`src/rtl/jk_pkg.sv`:
```
// Shared definitions for the JK mode register family: mode encodings and
// the two-bit {j,k} codes understood by a single JK cell.
package jk_pkg;

  // Operating modes of the register.
  localparam logic [1:0] MODE_HOLD  = 2'b00;
  localparam logic [1:0] MODE_JK    = 2'b01;
  localparam logic [1:0] MODE_COUNT = 2'b10;
  localparam logic [1:0] MODE_LOAD  = 2'b11;

  // Per-bit {j,k} codes.
  localparam logic [1:0] JK_HOLD = 2'b00;
  localparam logic [1:0] JK_CLR  = 2'b01;
  localparam logic [1:0] JK_SET  = 2'b10;
  localparam logic [1:0] JK_TGL  = 2'b11;

  // Next value of one JK bit given its current value and {j,k} code.
  function automatic logic jk_next(input logic cur, input logic [1:0] code);
    logic nxt;
    nxt = cur;
    case (code)
      JK_HOLD: nxt = cur;
      JK_CLR:  nxt = 1'b0;
      JK_SET:  nxt = 1'b1;
      JK_TGL:  nxt = ~cur;
      default: nxt = cur;
    endcase
    return nxt;
  endfunction

endpackage

```
`src/rtl/jk_cell.sv`:
```
// Single-bit rising-edge JK flop with synchronous active-high reset and a
// clock enable. The register instantiates one of these per bit.
module jk_cell
  import jk_pkg::*;
(
  input  logic clk,
  input  logic rst,
  input  logic ce,
  input  logic j,
  input  logic k,
  output logic q
);

  // Reset clears the bit; otherwise an enabled edge applies the JK code.
  always_ff @(posedge clk) begin
    if (rst) begin
      q <= 1'b0;
    end else if (ce) begin
      q <= jk_next(q, {j, k});
    end
  end

endmodule

```
`src/rtl/jk_mode_register.sv`:
```
// WIDTH-bit register built from JK cells with hold, per-bit JK, up/down
// count (wrapping at MAX_VAL) and parallel load modes. COUNT and LOAD are
// realised by translating the desired next value into set/clear codes for
// the cells, so every bit of state lives in a JK cell. tc pulses for one
// cycle after each wrap; ovf is sticky until cleared.
module jk_mode_register
  import jk_pkg::*;
#(
  parameter int WIDTH   = 8,
  parameter int MAX_VAL = (1 << WIDTH) - 1
) (
  input  logic             clk,
  input  logic             rst,
  input  logic             en,
  input  logic [1:0]       mode,
  input  logic [WIDTH-1:0] j,
  input  logic [WIDTH-1:0] k,
  input  logic             up,
  input  logic [WIDTH-1:0] d,
  input  logic             clr_ovf,
  output logic [WIDTH-1:0] q,
  output logic             tc,
  output logic             ovf
);

  localparam logic [WIDTH-1:0] MAX_Q = WIDTH'(MAX_VAL);
  localparam logic [WIDTH-1:0] ONE_Q = WIDTH'(1);

  logic [WIDTH-1:0] next_q;
  logic [WIDTH-1:0] j_bits;
  logic [WIDTH-1:0] k_bits;
  logic             wrap;

  // Target value for COUNT/LOAD and the wrap condition; values above MAX_VAL
  // left behind by JK or LOAD are folded back into range with a wrap.
  always_comb begin
    next_q = q;
    wrap   = 1'b0;
    case (mode)
      MODE_COUNT: begin
        if (up) begin
          if (q >= MAX_Q) begin
            next_q = '0;
            wrap   = 1'b1;
          end else begin
            next_q = q + ONE_Q;
          end
        end else begin
          if ((q == '0) || (q > MAX_Q)) begin
            next_q = MAX_Q;
            wrap   = 1'b1;
          end else begin
            next_q = q - ONE_Q;
          end
        end
      end
      MODE_LOAD: begin
        next_q = d;
      end
      default: begin
        next_q = q;
        wrap   = 1'b0;
      end
    endcase
  end

  // JK mode passes j/k straight through; other modes set the bits that must
  // rise and clear the bits that must fall (HOLD yields all-zero codes).
  always_comb begin
    j_bits = '0;
    k_bits = '0;
    if (mode == MODE_JK) begin
      j_bits = j;
      k_bits = k;
    end else begin
      j_bits = next_q & ~q;
      k_bits = ~next_q & q;
    end
  end

  genvar gi;
  generate
    for (gi = 0; gi < WIDTH; gi++) begin : g_cell
      jk_cell u_cell (
        .clk (clk),
        .rst (rst),
        .ce  (en),
        .j   (j_bits[gi]),
        .k   (k_bits[gi]),
        .q   (q[gi])
      );
    end
  endgenerate

  // Wrap flags: tc is a one-cycle pulse, ovf is sticky and set beats clear.
  always_ff @(posedge clk) begin
    if (rst) begin
      tc  <= 1'b0;
      ovf <= 1'b0;
    end else begin
      tc <= en & wrap;
      if (en && wrap) begin
        ovf <= 1'b1;
      end else if (clr_ovf) begin
        ovf <= 1'b0;
      end
    end
  end

endmodule

```
`config.mk`:
```
export PLATFORM = asap7
export DESIGN_NAME = jk_mode_register
export DESIGN_NICKNAME = d
export VERILOG_FILES = /design/src/rtl/jk_pkg.sv /design/src/rtl/jk_cell.sv /design/src/rtl/jk_mode_register.sv
export SDC_FILE = /design/constraint.sdc
export NUM_CORES = 1
export LEC_CHECK = 0
export BUFFER_PORTS_ARGS = -buffer_cell BUFx2_ASAP7_75t_R
export CAP_MARGIN = 20
export CORE_MARGIN = 1
export CORE_UTILIZATION = 52
export CORNER = TC
export CTS_CLUSTER_SIZE = 30
export DETAILED_ROUTE_END_ITERATION = 10
export GPL_TIMING_DRIVEN = 0
export PLACE_DENSITY = 0.93
export SKIP_LAST_GASP = 1
export SLEW_MARGIN = 20
export SYNTH_ARGS = -nofsm -noshare
export SYNTH_HDL_FRONTEND = slang
export SYNTH_SLANG_ARGS = --single-unit
export TNS_END_PERCENT = 100
```
`constraint.sdc`:
```
# times in ps, capacitances in fF
create_clock -name clk -period 318 [get_ports clk]
set_input_delay 63.6 -clock clk [delete_from_list [all_inputs] [get_ports clk]]
set_output_delay 63.6 -clock clk [all_outputs]
set_load 1 [all_outputs]
```
==> results.md <==
Worst hold path:
- In this run the most critical hold path is launched from rst.
- The path class of the tightest hold or removal check is in -> reg.
- Counting instances, the worst hold path has a depth of 2.

Logic synthesis:
- The number of warnings printed during yosys synthesis is 1.
- Summing every instance area after synthesis gives 16.3 um2.
- Ranked by total cell area, the synthesized netlist is headed by DFFHQNx1_ASAP7_75t_R, BUFx2_ASAP7_75t_R, AO21x1_ASAP7_75t_R, AND2x2_ASAP7_75t_R, AND3x1_ASAP7_75t_R.
- DFFHQNx1_ASAP7_75t_R takes more of the synthesized area than any other cell.
- The number of nets handed over by synthesis was 178.
- The average cell area after synthesis is 0.111 um2.
- The most numerous cell in the Yosys netlist is BUFx2_ASAP7_75t_R.
- The number of cells produced by synthesis is 147.
- The area share of the leading cell type in the synthesized netlist is 17.8%.
- The total of flip-flops plus latches after synthesis is 10.
- The fraction of the yosys area taken by sequential cells is 17.8%.
- In the synthesized netlist, the cells that appear most often are BUFx2_ASAP7_75t_R, INVx1_ASAP7_75t_R, AO21x1_ASAP7_75t_R, AND2x2_ASAP7_75t_R, AND3x1_ASAP7_75t_R.
- For this run, asynchronously set or reset flops after synthesis account for 0%.
- The synthesized netlist contains 32 unique library cells.
- In the synthesized netlist the dominant register cell turns out to be DFFHQNx1_ASAP7_75t_R.

Routing:
- The detailed router placed 1,430 vias in this run.
- The length of the first detailed-routing pass in iterations is 3.
- Using the TritonRoute via totals, the vias-per-cell ratio works out to 6.30.
- The average wire per standard cell is 1.62 um.
- The number of antenna-violating nets in the routed design is 0.
- The total length of routed wires is 367 um.
- The DRC violations left is 0.
- The initial DRC count is 42.

Clocking:
- After clock tree synthesis, the clock-pin slew on the worst setup and hold paths is 22 ps.
- The tree is rooted in a BUFx2_ASAP7_75t_R.
- The number of CTS-inserted buffers is 3.
- After clock tree synthesis, the setup repair step added 0 buffers.
- TritonCTS built the clock tree.
- Gates resized during post-CTS repair numbered 0.
- No sink is reached through more buffers than the 2 on the longest clock path.
- In this run the number of H-tree levels came out at 1.
- Buffers inserted to repair hold after CTS numbered 0.
- For this design, the sink count on the clock tree is 10.
- The clock reaches the later pin of the worst-skew pair after 41 ps.

Pwr:
- Overall power consumption after layout is estimated at 0.000126 W.
- The maximum VDD drop is 3.39 mV.
- In this run the power density over the cells is 6140 nW/um2.
- The reported leakage power is 17.4 nW.

Worst setup path:
- The cell depth of the worst flop-to-flop path is 6.
- The launch point of the worst reg-to-reg path is g_cell[2].u_cell.q$_SDFFE_PP0P_.
- STA classifies the critical path startpoint as a flip-flop.
- The element type at the critical path end is a flip-flop.
- At the worst endpoint, the required time is 355 ps.
- The maximum fanout encountered on the critical timing path is 8.
- The start point of the critical path is g_cell[2].u_cell.q$_SDFFE_PP0P_.
- The data arrival time of the critical path is 304 ps.
- The critical path class is reg -> reg.

Global routing:
- The via count of the first global-routing pass is 1,476.
- The largest net degree at the start of global routing is 11.
- For this run the aggregate overflow at the end of global routing stands at 0.
- The global-route wire length before repair is 623 um.
- The total routing resource utilization after global routing is 8.20%.

Floorplanning:
- The area of the die is 57.9 um2.
- The placement row count is 20.
- The x dimension of the die is 7.61 um.
- The starting density of the core is 54.4%.
- From bottom edge to top edge, the die measures 7.61 um.
- After floorplanning, the core was sized to cover 30.0 um2.
- The number of primary I/O pins is 41.

STA:
- The headroom to the max-slew limit is 81.1%.
- The max-slew violation count was 0.
- Setup repair after global routing left no endpoint under its margin.
- The final critical-path required period is 267 ps.
- For the pin with the worst max-slew slack, the measured transition is 60.3 ps.
- The hold violation total from the final report is 0.
- Based on the critical path, the design can be clocked at up to 3750 MHz.
- The share of the clock period used by the worst path after layout is 83.8%.
- The clock arrives with 2.47 ps of skew.
- The accumulated negative setup slack is 0 ps.
- The number of setup violations in the final report is 0.

Final layout:
- The net count of the finished layout is 219.
- Counting the fill cells in the layout gives 171.
- 0 antenna diodes ended up in the layout.
- Measured on the finished design, the core utilization comes to 68.2%.
- The share of post-route cells with drive strength above 1 is 48.7%.
- After the flow finishes, the layout carries non-filler instances totaling 227.
- The area added between synthesis and finish is 25.2%.

Placement:
- The number of placed instances, taps included, is 223.
- The number of buffers inserted by port buffering is 36.
- The HPWL after detailed placement is 304 um.
- The last weighted congestion value of the routability-driven placer is 0.481.

Run:
- The number of max-cap violations is 0.

Run status:
- The flow ran to the end, and the final reports show no timing, DRC or antenna violations.
[layer usage]
metal / track usage, % / wire length (um)
M7: 0 / 0
M5: 4.15 / 24
M4: 2.78 / 43
M3: 16.8 / 177
M6: 0 / 0
M2: 16.4 / 122
[cells in the final DEF, fill, tap and decap left out, types with 2 or more instances in the layout]
| master | count |
|---|---|
| AND4x1_ASAP7_75t_R | 3 |
| OR3x1_ASAP7_75t_R | 5 |
| OAI21x1_ASAP7_75t_R | 7 |
| XNOR2x2_ASAP7_75t_R | 3 |
| AOI22x1_ASAP7_75t_R | 2 |
| AOI21x1_ASAP7_75t_R | 5 |
| OA211x2_ASAP7_75t_R | 4 |
| OA21x2_ASAP7_75t_R | 4 |
| INVx1_ASAP7_75t_R | 15 |
| NOR2x1_ASAP7_75t_R | 9 |
| BUFx2_ASAP7_75t_R | 58 |
| DFFHQNx1_ASAP7_75t_R | 10 |
| OR4x1_ASAP7_75t_R | 2 |
| BUFx6f_ASAP7_75t_R | 3 |
| NAND2x1_ASAP7_75t_R | 2 |
| AND3x1_ASAP7_75t_R | 11 |
| AOI211x1_ASAP7_75t_R | 5 |
| AND2x2_ASAP7_75t_R | 12 |
| AO21x1_ASAP7_75t_R | 13 |
[flip-flops by register name, summed over array words and instances (netlist names)]
name             flops
g_cell.u_cell.q      8
ovf                  1
tc                   1
[report_power, final]
part	total [W]	switching, W	internal [W]
clock	0.0000298	0.0000144	0.0000154
combinational	0.0000545	0.0000260	0.0000285
sequential	0.0000415	0.00000138	0.0000401
[final cells by class]
| cell class | instances | area (um2) | share of cell area [%] |
|---|---|---|---|
| inverter | 16 | 0.714 | 3.49 |
| timing repair buffer | 36 | 2.62 | 12.8 |
| buffer | 22 | 1.82 | 8.90 |
| multi-input combinational | 99 | 10.9 | 53.2 |
| clock buffer | 4 | 0.335 | 1.64 |
| sequential | 10 | 2.92 | 14.2 |
| tap | 40 | 1.17 | 5.70 |
[worst paths after layout]
kind	endpoint	slack, ps
worst max-delay path	g_cell[7].u_cell.q$_SDFFE_PP0P_	51
worst min register to register	g_cell[6].u_cell.q$_SDFFE_PP0P_	70
worst max register to register	g_cell[7].u_cell.q$_SDFFE_PP0P_	51
worst min-delay path	g_cell[2].u_cell.q$_SDFFE_PP0P_	44
[logic make-up after synthesis]
family	Yosys count	share of synthesized area (%)
AOI/OAI and AO/OA	47	34.7
xor gates and xnor gates	4	4.01
buffers and inverters	38	15.5
DFF	10	17.8
and+or+nand+nor	48	27.9
[through the flow]
| stage | hold slack [ps] | instance area, um2 | worst slack [ps] |
|---|---|---|---|
| finish | 43.7 | 20.5 | 51.4 |
| global route | 44.1 | 20.5 | 48.5 |
| CTS | 44.1 | 20.5 | 53.1 |
| global placement | 66.4 | 20.1 | 58.9 |
| floorplan | 63.7 | 16.3 | 63.5 |
| detailed placement | 68.5 | 20.1 | 56.7 |
[worst max-delay path, cell delays in order (launching register included)]
cell                  delay, ps
DFFHQNx1_ASAP7_75t_R         54
BUFx6f_ASAP7_75t_R           25
OR3x1_ASAP7_75t_R            34
OR5x1_ASAP7_75t_R            60
XNOR2x1_ASAP7_75t_R          26
OR3x1_ASAP7_75t_R            29
OA211x2_ASAP7_75t_R          35
Power figures use the tool's default switching activity.
